File: src/rtl/seg7_scan_driver.sv
// Four-digit multiplexed seven-segment driver (active-low segments and anodes).
// Each slot begins with a dead-time. Digit updates take effect only on a frame boundary.
module seg7_scan_driver #(
    parameter int DIV     = 100_000,
    parameter int DivBits = 17,
    parameter int BLANK   = 1_000
) (
    input  logic        Clk,
    input  logic        Clr,
    input  logic [15:0] Digits,
    input  logic [3:0]  Dp,
    input  logic        Load,
    input  logic        Lzb,
    input  logic        En,
    output logic [6:0]  Seg,
    output logic        DpOut,
    output logic [3:0]  an,
    output logic [1:0]  Slot
);

    typedef enum logic [0:0] {
        PH_BLANK = 1'b0,
        PH_SHOW  = 1'b1
    } phase_t;

    localparam logic [DivBits-1:0] CntLast   = DivBits'(DIV - 1);
    localparam logic [DivBits-1:0] BlankLast = DivBits'(BLANK - 1);

    function automatic logic [6:0] bcd_decode(input logic [3:0] d);
        logic [6:0] seg;
        case (d)
            4'd0:    seg = 7'b1000000;
            4'd1:    seg = 7'b1111001;
            4'd2:    seg = 7'b0100100;
            4'd3:    seg = 7'b0110000;
            4'd4:    seg = 7'b0011001;
            4'd5:    seg = 7'b0010010;
            4'd6:    seg = 7'b0000010;
            4'd7:    seg = 7'b1111000;
            4'd8:    seg = 7'b0000000;
            4'd9:    seg = 7'b0010000;
            default: seg = 7'b0111111;
        endcase
        return seg;
    endfunction

    logic [DivBits-1:0] cnt_r;
    logic [1:0]         slot_r;
    phase_t             phase_r;
    logic [15:0]        pending_r;
    logic [3:0]         pend_dp_r;
    logic               pflag_r;
    logic [15:0]        active_r;
    logic [3:0]         act_dp_r;
    logic [6:0]         seg_r;
    logic               dp_r;
    logic [3:0]         an_r;
    logic [1:0]         slot_out_r;

    logic [3:0] blank_s;
    logic       zero_run_s;
    logic [3:0] cur_digit_s;
    logic       cur_dp_s;
    logic       show_s;
    logic       frame_end_s;

    // Leading-zero blanking: a zero run from the leftmost digit hides digits unless their point is lit.
    always_comb begin
        zero_run_s = 1'b1;
        blank_s    = 4'b0000;
        for (int k = 3; k >= 1; k--) begin
            zero_run_s = zero_run_s & (active_r[4*k +: 4] == 4'd0);
            blank_s[k] = Lzb & zero_run_s & ~act_dp_r[k];
        end
    end

    // Select the digit for the slot currently being driven.
    always_comb begin
        cur_digit_s = 4'd0;
        cur_dp_s    = 1'b0;
        case (slot_r)
            2'd0:    begin cur_digit_s = active_r[3:0];   cur_dp_s = act_dp_r[0]; end
            2'd1:    begin cur_digit_s = active_r[7:4];   cur_dp_s = act_dp_r[1]; end
            2'd2:    begin cur_digit_s = active_r[11:8];  cur_dp_s = act_dp_r[2]; end
            2'd3:    begin cur_digit_s = active_r[15:12]; cur_dp_s = act_dp_r[3]; end
            default: begin cur_digit_s = 4'd0;            cur_dp_s = 1'b0;        end
        endcase
    end

    assign show_s      = (phase_r == PH_SHOW) & En & ~blank_s[slot_r];
    assign frame_end_s = (cnt_r == CntLast) & (slot_r == 2'd3);

    // Slot timing, blank/show phase FSM and registered bus outputs (one cycle behind cnt/slot).
    always_ff @(posedge Clk or posedge Clr) begin
        if (Clr) begin
            cnt_r      <= '0;
            slot_r     <= 2'd0;
            phase_r    <= PH_BLANK;
            an_r       <= 4'b1111;
            seg_r      <= 7'b1111111;
            dp_r       <= 1'b1;
            slot_out_r <= 2'd0;
        end else begin
            if (cnt_r == CntLast) begin
                cnt_r  <= '0;
                slot_r <= slot_r + 2'd1;
            end else begin
                cnt_r  <= cnt_r + DivBits'(1);
                slot_r <= slot_r;
            end

            case (phase_r)
                PH_BLANK: begin
                    if (cnt_r == BlankLast) phase_r <= PH_SHOW;
                    else                    phase_r <= PH_BLANK;
                end
                PH_SHOW: begin
                    if (cnt_r == CntLast) phase_r <= PH_BLANK;
                    else                  phase_r <= PH_SHOW;
                end
                default: phase_r <= PH_BLANK;
            endcase

            slot_out_r <= slot_r;
            if (show_s) begin
                an_r  <= ~(4'b0001 << slot_r);
                seg_r <= bcd_decode(cur_digit_s);
                dp_r  <= ~cur_dp_s;
            end else begin
                an_r  <= 4'b1111;
                seg_r <= 7'b1111111;
                dp_r  <= 1'b1;
            end
        end
    end

    // Double-buffered digit data; a Load on the boundary edge bypasses the pending stage.
    always_ff @(posedge Clk or posedge Clr) begin
        if (Clr) begin
            pending_r <= 16'h0000;
            pend_dp_r <= 4'b0000;
            pflag_r   <= 1'b0;
            active_r  <= 16'h0000;
            act_dp_r  <= 4'b0000;
        end else begin
            if (frame_end_s && Load) begin
                active_r  <= Digits;
                act_dp_r  <= Dp;
                pending_r <= Digits;
                pend_dp_r <= Dp;
                pflag_r   <= 1'b0;
            end else if (frame_end_s && pflag_r) begin
                active_r <= pending_r;
                act_dp_r <= pend_dp_r;
                pflag_r  <= 1'b0;
            end else if (Load) begin
                pending_r <= Digits;
                pend_dp_r <= Dp;
                pflag_r   <= 1'b1;
            end else begin
                pflag_r <= pflag_r;
            end
        end
    end

    assign Seg   = seg_r;
    assign DpOut = dp_r;
    assign an    = an_r;
    assign Slot  = slot_out_r;

endmodule

File: config.mk
export PLATFORM = ihp-sg13g2
export DESIGN_NAME = seg7_scan_driver
export DESIGN_NICKNAME = d
export VERILOG_FILES = /design/src/rtl/seg7_scan_driver.sv
export SDC_FILE = /design/constraint.sdc
export NUM_CORES = 1
export LEC_CHECK = 0
export BUFFER_PORTS_ARGS = -buffer_cell sg13g2_buf_2
export CAP_MARGIN = 20
export CORE_MARGIN = 35
export CORE_UTILIZATION = 51
export CTS_CLUSTER_SIZE = 7
export DETAILED_ROUTE_END_ITERATION = 6
export GPL_TIMING_DRIVEN = 0
export PLACE_DENSITY = 0.74
export SYNTH_ARGS = -nofsm -noshare
export SYNTH_HDL_FRONTEND = slang
export SYNTH_SLANG_ARGS = --single-unit
File: constraint.sdc
create_clock -name Clk -period 4.7 [get_ports Clk]
set_input_delay 0.705 -clock Clk [delete_from_list [all_inputs] [get_ports Clk]]
set_output_delay 0.705 -clock Clk [all_outputs]
set_load 0.05 [all_outputs]
=== Word-level counts from Yosys, hierarchy flattened ===
Memory sizes are Yosys's and may differ from the RTL's.
Cells that the tools add are included.

* Flip-flop bits (word level): 75
* Bits of input ports: 25
* Word-level logic and storage cells: 75
* Memories: 1
* Output and inout port bits: 14
* Memory bits (read-only): 112

* Muxes and demuxes: 24
* Add/subtract/negate cells: 2
* Shift-type cells: 1
* Reduce and logical (&&, ||, !) cells: 10
* Eq/ne operators: 6
* Bitwise logic cells: 18
* Magnitude comparators: 1

{| class="wikitable"
|+ Memory list
! name !! depth !! bits a word !! rd ports !! clocked after memory_dff !! wr ports !! RTL line !! source
|-
| (name not given) || 16 || 7 || 1 || 0 || 0 || 31 || <nowiki>case (d)</nowiki>
|}

{| class="wikitable"
|+ Operator list
! cell !! count
|-
| 2-to-1 mux 16 bit || 5
|-
| 2-to-1 mux 4 bit || 6
|-
| adder 17 x 1 -> 17 bit, second input constant || 1
|-
| == test 17 x 10 -> 1 bit, second input constant || 1
|-
| == test 17 bit, second input constant || 1
|-
| 2-to-1 mux 17 bit || 1
|-
| case mux 4 bit (4 select lines) || 1
|-
| zero test 4 bit || 3
|-
| AND 1 bit || 11
|-
| 2-to-1 mux 1 bit || 7
|-
| 2-to-1 mux 7 bit || 1
|-
| NOT 1 bit || 6
|-
| == test 2 bit, second input constant || 2
|-
| NOT 4 bit || 1
|-
| case mux 1 bit (4 select lines) || 1
|-
| nonzero test 2 bit || 2
|-
| left shift 1 x 2 -> 4 bit, first input constant || 1
|-
| less-than comparator 2 x 3 -> 1 bit, second input constant || 1
|-
| nonzero test 3 bit || 1
|-
| adder 2 x 1 -> 2 bit, second input constant || 1
|-
| binary-select mux 1 bit (select 2 bit) || 1
|-
| == test 2 x 1 -> 1 bit, second input constant || 1
|-
| logical AND 1 bit || 2
|-
| zero test 2 bit || 1
|-
| other kinds (3) || 3
|}

=== Depth between registers and ports, before layout ===
Gate-level depths: netlist of run 1.

* Depth in word-level cells: 10
* Depth in mapped cells: 7
* Gate-level depth less buffers: 5

=== Least setup slack after synthesis of run 1 ===
No wires, ideal clock.

* Path kind: input to register
* From: input Load
* To: register act_dp_r[2]
* Stages: 5
* Path slack: 3.210 ns
* Required time: 4.578 ns
* Setup time: 0.122 ns
* Data arrival time: 1.368 ns
* Path buffers: 1
* Cell sequence: inv_1 -> or4_1 -> buf_1 -> mux2_1 -> mux2_1

* Word-level cells in the longest chain between the ends: 2
* Elaborated cells between the ends (all ways): 3
* Classes of those cells: mux: 1; reduce/logical: 2

{| class="wikitable"
|+ Ends and longest elaborated chain
! what !! RTL line !! source
|-
| from (decl) || 12 || <nowiki>input logic Load,</nowiki>
|-
| logical AND 1 bit * || 146 || <nowiki>if (frame_end_s && Load) begin</nowiki>
|-
| 2-to-1 mux 4 bit or nonzero test 2 bit (tied branches) || -- ||
|-
| to (signal assigned) || 148 || <nowiki>act_dp_r <= Dp;</nowiki>
|-
| to (signal assigned) || 154 || <nowiki>act_dp_r <= pend_dp_r;</nowiki>
|-
| to (decl) || 54 || <nowiki>logic [3:0] act_dp_r;</nowiki>
|}

Every way passes the cells marked *; elsewhere a longest branch is shown, timed or not.
A chain may end at the register's enable or synchronous reset.

=== Final worst setup path of run 1 ===
* From: register cnt_r[12]
* To: register active_r[8]

* Word-level cells in the longest chain between the ends: 4
* Elaborated cells between the ends (all ways): 6
* Classes of those cells: eq/ne: 1; mux: 1; bitwise: 1; reduce/logical: 3

{| class="wikitable"
|+ Ends and longest elaborated chain
! what !! RTL line !! source
|-
| from (decl) || 47 || <nowiki>logic [DivBits-1:0] cnt_r;</nowiki>
|-
| from (signal assigned) || 108 || <nowiki>cnt_r <= cnt_r + DivBits'(1);</nowiki>
|-
| == test 17 bit * || 91 || <nowiki>assign frame_end_s = (cnt_r == CntLast) & (slot_r == 2'd3);</nowiki>
|-
| AND 1 bit * || 91 ||
|-
| logical AND 1 bit, on equally long branches || 146, 152 ||
|-
| 2-to-1 mux 16 bit or nonzero test 2 bit (tied branches) || -- ||
|-
| to (signal assigned) || 147 || <nowiki>active_r <= Digits;</nowiki>
|-
| to (signal assigned) || 153 || <nowiki>active_r <= pending_r;</nowiki>
|-
| to (decl) || 53 || <nowiki>logic [15:0] active_r;</nowiki>
|}

Marked as above.

==> out/metrics.yaml, run 1 <==
crit_family: "simple AND/OR/NAND/NOR gates"
ir_worst_vdd_v: 0.00197
power.density_mw_per_mm2: 188
route.detailed.drc: 0
worst_pin_slew_ns: 0.307
setup.worst_path.start: "cnt_r[12]"
pin_count: 39
yosys.area.top_type_share_pct: 58.9
timing.critical_path.mode_cell: "buf_1"
crit_arrival_ns: 1.95
finalCritPeriodShare_pct: 37.0
rsz0062_at_grt: "false"
leakagePower_nw: 323
final_max_slew_viol_count: 0
overflow: 0
avgRoutedWirePerCell_um: 28.6
die_h_um: 181
p_int_w: 0.00116
die_area_sq_mm: 0.0326
cts_setup_buffers: 0
drv_fanout: 1
synth.avg_cell_area_sq_um: 22.4
path_cells: "nor4_1, nand2_1, nor3_2, buf_1, nand3b_1, buf_4, buf_1, mux2_1"
r2r_cells: 8
ys_types: 26
path_class: "reg2reg"
power.switching_w: 0.000186
syn-num-nets: 303
wl_metal3_um: 4630
setup-violations-final: 0
swShare_pct: 13.9
crit_end: "active_r[8]"
grt_first_pass_wirelength_um: 16000
setup_tns_ns: 0
syn_inst: 278
start_kind: "register"
hold_violations: 0
cp-end-kind: "register"
yosysMostFrequentCell: "dfrbpq_1"
holdWs_ns: 0.219
numCtsBuffers: 17
timing.final.crit_period_ns: 1.74
synth_common_cells: "75 x dfrbpq_1, 60 x mux2_1, 20 x inv_1"
top_layer_used: "Metal5"
cts_hold_buffers: 0
fp-row-count: 28
n_tap_cell: 0
cts_tree: "built"
worstHoldStart: "slot_r[1]"
maxCapViolCount: 0
timing.fmax_ghz: 0.575
vias: 2194
drt-total-wl_um: 10300
cp_slowest_cell: "nor4_1"
timing.slew.headroom_pct: 87.8
wl_metal2_um: 5560
regArea_sq_mm: 0.00367
synth_area_leaders: "dfrbpq_1 59%, mux2_1 17%, mux4_1 3.1%, xnor2_1 3.0%, nand2_1 2.0%"
worstReg2RegEnd: "active_r[8]"
synth_top_area_cell: "dfrbpq_1"
drive_gt1_share_pct: 16.4
core-area_sq_mm: 0.0117
grt_pass1_vias: 2415
place_congestion: 0.501
clk_latency_ns: 0.34
reg2reg_from: "cnt_r[12]"
clock_skew_ns: 0.0104
cts_num_sinks: 75
antenna_found_initial: 0
seqPwrFrac_pct: 65.4
multi_input_area_sq_mm: 0.00238
violations: "max-fanout violations"
status: "finished, violations left"
power_frac_comb_pct: 3.3
hp-class: "reg2reg"
synth-seq-area-share_pct: 58.9
initial_utilization_pct: 53.4
areaGrowthSynthToFinish_pct: 14.8
cts_resized: 0
path_clk_slew_ns: 0.03
drt-initial-drc-count: 117
port_buffers: 38
vias_per_cell: 6.09
clk_path_buf_depth: 2
ys.flop_type: "dfrbpq_1"
ctsRootBufferMaster: "buf_4"
grt_max_degree: 17
critPathBufInv: 3
required_ns: 4.91
layout.nets: 382
place_hpwl_um: 7990
ys_ff_latch: 75
r2r_setup_slack_ns: 2.96
syn_area_sq_mm: 0.00624
n_fill_cell: 589
critPathMaxFanout: 8
cts_htree_levels: 4
cp.depth: 8
pwr-share-clk_pct: 31.3
max_stage_delay_ns: 0.26
die_w_um: 181
n_antenna_cell: 0
grtUsageTotal_pct: 4.34
ant_nets: 0
drt-pass1-iter-count: 4
route.metal4.wl_um: 70
yosysWarnings: 1
-- power groups by stage --
stage | combinational (W) | sequential (W) | clock, W
6_report | 0.0000447 | 0.000878 | 0.000420
4_1_cts | 0.0000455 | 0.000878 | 0.000430
2_1_floorplan | 0.0000279 | 0.000886 | 0
3_5_place_dp | 0.0000452 | 0.000886 | 0
3_3_place_gp | 0.0000404 | 0.000889 | 0
5_1_grt | 0.0000489 | 0.000878 | 0.000454
-- state kept, by name, summed over array words and instances, names as in the netlist --
| register | cells |
|---|---|
| cnt_r | 17 |
| active_r | 16 |
| pending_r | 16 |
| Seg | 7 |
| act_dp_r | 4 |
| an | 4 |
| pend_dp_r | 4 |
| Slot | 2 |
| slot_r | 2 |
| DpOut | 1 |
| pflag_r | 1 |
| phase_r | 1 |
-- layout by cell type, fill, tap and decap left out, drive strengths merged, types with 5 or more instances in the layout --
cell / n
buf: 86
a21oi: 6
nor3: 5
mux4: 5
o21ai: 7
nand3: 10
xor2: 5
nor2: 17
nor4: 5
xnor2: 13
nand2: 17
mux2: 60
inv: 25
dfrbpq: 75
-- cell type report --
class	instances	share of cell area, %
multi-input cells	174	33.2
plain buffers	9	1.11
repair buffers	60	7.04
clock inverters	5	0.380
clock buffers	17	5.47
inverters	20	1.52
flip-flops and latches	75	51.3
-- per-stage QoR --
stage / cells / setup WS [ns] / power, W / utilization (%) / area [sq um]
6_report: 360 / 2.96 / 0.00134 / 61.3 / 7160
5_1_grt: 360 / 2.83 / 0.00138 / 61.3 / 7160
4_1_cts: 360 / 2.96 / 0.00135 / 61.3 / 7160
3_5_place_dp: 338 / 2.89 / 0.000932 / 57.7 / 6740
3_3_place_gp: 316 / 1.99 / 0.000929 / 56.4 / 6580
2_1_floorplan: 278 / 2.48 / 0.000914 / - / 6240
-- logic make-up after synthesis --
family | Yosys count | share of synthesized area, %
flip-flops | 75 | 58.9
AND/OR/NAND/NOR | 75 | 10.9
multiplexers | 65 | 20.5
buffers and inverters | 29 | 3.02
XOR/XNOR | 18 | 4.19
AO/OA/AOI/OAI | 16 | 2.53
-- worst min-delay path by stage --
stage | to | slack, ns | cells after the start
2_1_floorplan | Slot[1] | 0.20 | 0
3_3_place_gp | Slot[1] | 0.21 | 0
3_5_place_dp | Slot[1] | 0.21 | 0
4_1_cts | Slot[1] | 0.22 | 0
5_1_grt | Slot[1] | 0.23 | 0
6_report | Slot[1] | 0.22 | 0
-- metal layers --
layer	up-vias	global-route usage, %
Metal1	1198	-
Metal2	983	10.7
Metal3	11	7.05
Metal4	2	0
Metal5	-	0
(Power assumes the default switching activity.)
==> run 2: changes to the inputs <==
Settings changed: ABC_AREA set to 1.
Clock period 4.7 ns to 1.7 ns, I/O delays scaled along.
==> run 2 against run 1 <==
Effect of this change: the flow still finishes with violations (max-fanout violations); total power grew to 2.8 times the previous value; clock power grew to 2.8 times the previous value; sequential share of layout area is 1.3 points lower; setup slack got worse by 2.8 ns; synthesized cell count up 43%; sequential cell count unchanged; utilization up 1.0 points; register-to-register slack worse by 2.8 ns; critical path type unchanged; critical endpoint is now cnt_r[16]; highest routed layer is now Metal4.
==> out/metrics.yaml, run 2 <==
status: "finished, violations left"  # unchanged
violations: "max-fanout violations"  # unchanged
die_h_um: 182  # was 181 um
grt_max_degree: 17  # unchanged
final_cell_mix: "75 x dfrbpq_1, 67 x inv_1, 54 x nor2_1, 54 x nand2_1, 41 x buf_2"  # was 75 x dfrbpq_1, 60 x mux2_1, 38 x buf_2, 29 x buf_1, 25 x inv_1
cts_tree: "built"  # unchanged
largest_register: "cnt_r"  # unchanged
syn_inst: 398  # was 278
drv_fanout: 1  # unchanged
required_ns: 1.91  # was 4.91 ns
synth-seq-area-share_pct: 57.9  # was 58.9%
syn_area_sq_mm: 0.00635  # was 0.00624 sq mm
worstReg2RegEnd: "cnt_r[16]"  # was active_r[8]
setup.worst_path.start: "cnt_r[2]"  # was cnt_r[12]
numCtsBuffers: 17  # unchanged
synth-simple-area-share_pct: 20.2  # was 10.9%
clk_path_buf_depth: 2  # unchanged
reg_top3: "cnt_r (17), active_r (16), pending_r (16)"  # unchanged
synth_common_cells: "75 x dfrbpq_1, 63 x inv_1, 55 x nand2_1"  # was 75 x dfrbpq_1, 60 x mux2_1, 20 x inv_1
timing.critical_path.mode_cell: "nor3_2"  # was buf_1
grt_first_pass_wirelength_um: 18700  # was 16000 um
die_w_um: 182  # was 181 um
path_cells: "inv_8, nor3_2, nand4_1, nor3_2, nand3_1, nor3_2, nand2_2, nand2b_2, nor2b_2"  # was nor4_1, nand2_1, nor3_2, buf_1, nand3b_1, buf_4, buf_1, mux2_1
cts_num_sinks: 75  # unchanged
path_clk_slew_ns: 0.03  # about the same
cts_htree_levels: 4  # unchanged
critPathBufInv: 1  # was 3
synth_comb_area_leader: "simple AND/OR/NAND/NOR gates"  # was multiplexers
r2r_setup_slack_ns: 0.17  # was 2.96 ns
worst_pin_slew_ns: 0.242  # was 0.307 ns
ir_worst_vdd_v: 0.00608  # was 0.00197 V
final_cells: 488  # was 360
final_common_cell: "dfrbpq_1"  # unchanged
reg2reg_from: "cnt_r[2]"  # was cnt_r[12]
ys.flop_type: "dfrbpq_1"  # unchanged
core-area_sq_mm: 0.0118  # was 0.0117 sq mm
power.density_mw_per_mm2: 511  # was 188 mW/mm^2
grt_pass1_vias: 2917  # was 2415
largest_reg_flops: 17  # unchanged
place_congestion: 0.503  # was 0.501
drt-initial-drc-count: 108  # was 117
ys_types: 27  # was 26
yosysWarnings: 1  # unchanged
synth_compound_area_share_pct: 10.7  # was 2.53%
critPathMaxFanout: 4  # was 8
timing.slew.headroom_pct: 90.4  # was 87.8%
initial_utilization_pct: 53.9  # was 53.4%
clk_latency_ns: 0.33  # was 0.34 ns
timing.final.crit_period_ns: 1.53  # was 1.74 ns
cp-end-kind: "register"  # unchanged
areaGrowthSynthToFinish_pct: 15.7  # was 14.8%
yosys-mux-area-fraction_pct: 2.00  # was 20.5%
hold_violations: 0  # unchanged
crit_family: "simple AND/OR/NAND/NOR gates"  # unchanged
finalCritPeriodShare_pct: 90.1  # was 37.0%
n_antenna_cell: 0  # unchanged
route.detailed.drc: 0  # unchanged
drt-total-wl_um: 11900  # was 10300 um
maxCapViolCount: 0  # unchanged
ctsRootBufferMaster: "buf_4"  # unchanged
vias_per_cell: 6.03  # was 6.09
synth_area_leaders: "dfrbpq_1 58%, nand2_1 6.3%, nor2_1 6.2%, inv_1 5.4%, o21ai_1 5.3%"  # was dfrbpq_1 59%, mux2_1 17%, mux4_1 3.1%, xnor2_1 3.0%, nand2_1 2.0%
synth_top_area_cell: "dfrbpq_1"  # unchanged
grtUsageTotal_pct: 4.96  # was 4.34%
drive_gt1_share_pct: 14.1  # was 16.4%
overflow: 0  # unchanged
cp.depth: 9  # was 8
cts_hold_buffers: 0  # unchanged
path_class: "reg2reg"  # unchanged
fp-row-count: 28  # unchanged
avgRoutedWirePerCell_um: 24.5  # was 28.6 um
cp_slowest_cell: "dfrbpq_1"  # was nor4_1
syn-num-nets: 423  # was 303
layout.nets: 510  # was 382
crit_arrival_ns: 1.74  # was 1.95 ns
ant_nets: 0  # unchanged
start_kind: "register"  # unchanged
n_tap_cell: 0  # unchanged
pin_count: 39  # unchanged
yosysMostFrequentCell: "dfrbpq_1"  # unchanged
die_area_sq_mm: 0.0330  # was 0.0326 sq mm
port_buffers: 37  # was 38
r2r_cells: 9  # was 8
synth.avg_cell_area_sq_um: 16.0  # was 22.4 sq um
yosys.area.top_type_share_pct: 57.9  # was 58.9%
timing.fmax_ghz: 0.653  # was 0.575 GHz
hp-class: "in2reg"  # was reg2reg
ys_ff_latch: 75  # unchanged
leakagePower_nw: 315  # was 323 nW
setup-violations-final: 0  # unchanged
place_hpwl_um: 9150  # was 7990 um
crit_end: "cnt_r[16]"  # was active_r[8]
max_stage_delay_ns: 0.25  # was 0.26 ns
placed_cells: 460  # was 338
final_max_slew_viol_count: 0  # unchanged
antenna_found_initial: 0  # unchanged
synthXorXnorAreaFrac_pct: 2.06  # was 4.19%
n_fill_cell: 613  # was 589
setup_ws_ns: 0.168  # was 2.96 ns
dpl_worst_slack_ns: -0.00349  # was 2.89 ns
clock_skew_ns: 0.00608  # was 0.0104 ns
vias: 2945  # was 2194
drt-pass1-iter-count: 4  # unchanged
run 2: cell families (layout without fill, tap and decap cells):
logic type      Yosys count  after routing
mux                       7              7
compound gates           74             74
buf+inv                  77            167
flops                    75             75
simple gates            156            156
xor+xnor                  9              9
run 2: how the worst min path moves through the flow:
stage               startpoint      endpoint  slack, ns  cells past startpoint
floorplan            slot_r[0]       Slot[0]       0.23                      0
global placement     slot_r[0]       Slot[0]       0.25                      0
detailed placement   slot_r[0]       Slot[0]       0.25                      0
CTS                      Dp[2]  pend_dp_r[2]       0.08                      3
global route         Digits[4]  pending_r[4]       0.05                      3
finish               Digits[4]  pending_r[4]        0.1                      3
run 2: where the power goes:
group | internal [W] | switching, W
Clock | 0.000717 | 0.000454
Combinational | 0.0000579 | 0.0000946
Sequential | 0.00241 | 0.0000174
run 2: tightest hold or removal path, delay by kind of cell:
family          cells  cell delay (ns)
simple gates        1             0.04
buf+inv             1             0.06
compound gates      1             0.04
run 2: cell type report:
cell class	count	area [sq um]	area share (%)
Sequential cell	75	3670	50.0
Timing Repair Buffer	68	566	7.70
Inverter	64	363	4.94
Clock inverter	5	27.2	0.370
Clock buffer	17	392	5.33
Buffer	13	96.2	1.31
Multi-Input combinational cell	246	2230	30.3
run 2: metal layers:
layer / share of wire, % / track usage (%) / up-vias / wire length, um
Metal5: 0 / 0 / - / 0
Metal4: 5.9 / 0 / 0 / 702
Metal3: 44 / 7.85 / 102 / 5200
Metal2: 51 / 12.4 / 1328 / 6050
Metal1: - / - / 1515 / -
run 2: metrics by stage:
stage / cell area (sq um) / total power (W) / hold WS (ns) / TNS, ns / util [%]
floorplan: 6350 / 0.00254 / 0.231 / 0 / -
global placement: 6690 / 0.00259 / 0.249 / 0 / 56.7
detailed placement: 6870 / 0.00260 / 0.249 / -0.00593 / 58.3
CTS: 7300 / 0.00378 / 0.0826 / 0 / 61.9
global route: 7350 / 0.00387 / 0.0502 / -0.0176 / 62.3
finish: 7350 / 0.00376 / 0.0961 / 0 / 62.3
run 2: what timing repair did:
item,4_1_cts,5_1_grt
resized for setup,1,4
setup endpoints to repair,6,18
pin swaps,0,3
setup buffers,0,6
==> run 3: changes to the inputs <==
Clock period 1.7 ns to 1.75 ns, I/O delays scaled along.
==> run 3 against run 2 <==
Effect of this change: sequential share of layout area grew 0.14 points; first-iteration DRC count up 10%; setup slack improved by 0.0017 ns; final cell count is 0.41% lower; critical endpoint unchanged; critical path depth unchanged; highest routed layer unchanged; the run still ends with max-fanout violations unresolved; wire length shrank 0.27%.
==> out/metrics.yaml, run 3 (synthesis gave the netlist of run 2 again) <==
pin_count: 39  # unchanged
power.density_mw_per_mm2: 498  # was 511 mW/mm^2
grtUsageTotal_pct: 4.96  # unchanged
place_hpwl_um: 9150  # unchanged
path_clk_slew_ns: 0.03  # about the same
power_frac_comb_pct: 4.1  # about the same
cts_num_sinks: 75  # unchanged
place_congestion: 0.503  # unchanged
grt_max_degree: 17  # unchanged
n_tap_cell: 0  # unchanged
fp-row-count: 28  # unchanged
grt_first_pass_wirelength_um: 18700  # about the same
pwr-share-clk_pct: 31.2  # about the same
critPathMaxFanout: 4  # unchanged
final_cell_mix: "75 x dfrbpq_1, 67 x inv_1, 55 x nand2_1, 54 x nor2_1, 40 x buf_2"  # was 75 x dfrbpq_1, 67 x inv_1, 54 x nor2_1, 54 x nand2_1, 41 x buf_2
timing.fmax_ghz: 0.633  # was 0.653 GHz
largest_reg_flops: 17  # unchanged
power.switching_w: 0.000551  # was 0.000566 W
areaGrowthSynthToFinish_pct: 15.4  # was 15.7%
numCtsBuffers: 17  # unchanged
clock_skew_ns: 0.0120  # was 0.00608 ns
finalCritPeriodShare_pct: 90.3  # was 90.1%
avgRoutedWirePerCell_um: 24.5  # about the same
timing.slew.headroom_pct: 89.9  # was 90.4%
grt_pass1_vias: 2913  # was 2917
top_usage_layer: "Metal2"  # unchanged
final_max_slew_viol_count: 0  # unchanged
power_w: 0.00365  # was 0.00376 W
reg_top3: "cnt_r (17), active_r (16), pending_r (16)"  # unchanged
clk_latency_ns: 0.34  # was 0.33 ns
port_buffers: 37  # unchanged
largest_register: "cnt_r"  # unchanged
ir_worst_vdd_v: 0.00594  # was 0.00608 V
drt-pass1-iter-count: 4  # unchanged
die_area_sq_mm: 0.0330  # unchanged
ctsRootBufferMaster: "buf_4"  # unchanged
cts_hold_buffers: 0  # unchanged
seqPwrFrac_pct: 64.7  # was 64.8%
drv_fanout: 1  # unchanged
timing.final.crit_period_ns: 1.58  # was 1.53 ns
cp-end-kind: "register"  # unchanged
final_common_cell: "dfrbpq_1"  # unchanged
swShare_pct: 15.1  # about the same
status: "finished, violations left"  # unchanged
vias: 2915  # was 2945
path_class: "reg2reg"  # unchanged
placed_cells: 460  # unchanged
cts_tree: "built"  # unchanged
setup-violations-final: 0  # unchanged
violations: "max-fanout violations"  # unchanged
start_kind: "register"  # unchanged
vias_per_cell: 6.00  # was 6.03
core-area_sq_mm: 0.0118  # unchanged
hold_violations: 0  # unchanged
drt-initial-drc-count: 119  # was 108
use_metal2_pct: 12.4  # unchanged
worst_pin_slew_ns: 0.254  # was 0.242 ns
die_w_um: 182  # unchanged
p_int_w: 0.00310  # was 0.00319 W
holdWs_ns: 0.0976  # was 0.0961 ns
die_h_um: 182  # unchanged
drive_gt1_share_pct: 13.8  # was 14.1%
final_cells: 486  # was 488
antenna_found_initial: 0  # unchanged
n_antenna_cell: 0  # unchanged
use_metal3_pct: 7.85  # unchanged
drt-total-wl_um: 11900  # about the same
route.detailed.drc: 0  # unchanged
cts_htree_levels: 4  # unchanged
overflow: 0  # unchanged
setup_tns_ns: 0  # unchanged
leakagePower_nw: 316  # was 315 nW
crit_arrival_ns: 1.80  # was 1.74 ns
grtUsagemetal4_pct: 0  # unchanged
initial_utilization_pct: 53.9  # unchanged
required_ns: 1.97  # was 1.91 ns
ant_nets: 0  # unchanged
rsz0062_at_grt: "false"
maxCapViolCount: 0  # unchanged
layout.nets: 508  # was 510
hp-class: "in2reg"  # unchanged
clk_path_buf_depth: 2  # unchanged
run 3: cell types whose count changed in the layout (fill, tap and decap cells not counted):
cell,delta
buf_2,-1
nand2_1,+1
nand2_2,-1
buf_1,-1
run 3: power groups by stage:
stage / combinational [W] / clock, W / sequential, W
final: 0.000148 / 0.00114 / 0.00236
after global routing: 0.000168 / 0.00123 / 0.00236
after CTS: 0.000149 / 0.00116 / 0.00236
after detailed placement: 0.000146 / 0 / 0.00238
after global placement: 0.000129 / 0 / 0.00239
after floorplan: 0.0000892 / 0 / 0.00238
run 3: critical path, cell delays in order, from the launching register on:
cell and delay [ns]:
dfrbpq_1 0.25, inv_8 0.04, nor3_2 0.16, nand4_1 0.23, nor3_2 0.18, nand3_1 0.22, nor3_2 0.18, nand2_2 0.09
nand2b_2 0.04, nor2b_2 0.09
run 3: layout make-up:
| type | count | area (sq um) |
|---|---|---|
| inverters | 64 | 363 |
| clock inverters | 5 | 27.2 |
| multi-input cells | 246 | 2230 |
| flip-flops and latches | 75 | 3670 |
| repair buffers | 66 | 550 |
| fillers | 613 | 4460 |
| plain buffers | 13 | 96.2 |
| clock buffers | 17 | 392 |
run 3: stage by stage:
stage / cell area [sq um] / worst slack (ns) / util [%]
2_1_floorplan: 6350 / 0.328 / -
3_3_place_gp: 6690 / 0.192 / 56.7
6_report: 7330 / 0.169 / 62.2
4_1_cts: 7290 / 0.0256 / 61.8
5_1_grt: 7330 / 0.00552 / 62.2
3_5_place_dp: 6870 / 0.0465 / 58.3
run 3: per-layer routing:
metal | vias up | wire length (um)
Metal4 | 0 | 404
Metal5 | - | 0
Metal1 | 1511 | -
Metal3 | 84 | 5200
Metal2 | 1320 | 6310
run 3: path summary, 6_finish.rpt:
kind                            from      endpoint  slack [ns]  depth (start not counted)
min in group asynchronous        Clr        Seg[6]        0.42                          4
max in group asynchronous        Clr   active_r[7]        0.70                          6
min                        Digits[4]  pending_r[4]         0.1                          3
max                         cnt_r[2]     cnt_r[16]        0.17                          9
min reg2reg                slot_r[0]       Slot[0]        0.26                          0
max reg2reg                 cnt_r[2]     cnt_r[16]        0.17                          9
run 3: what timing repair did:
item,4_1_cts,5_1_grt
endpoints found under the setup margin,0,18
resized for setup,0,3
setup buffers,0,4
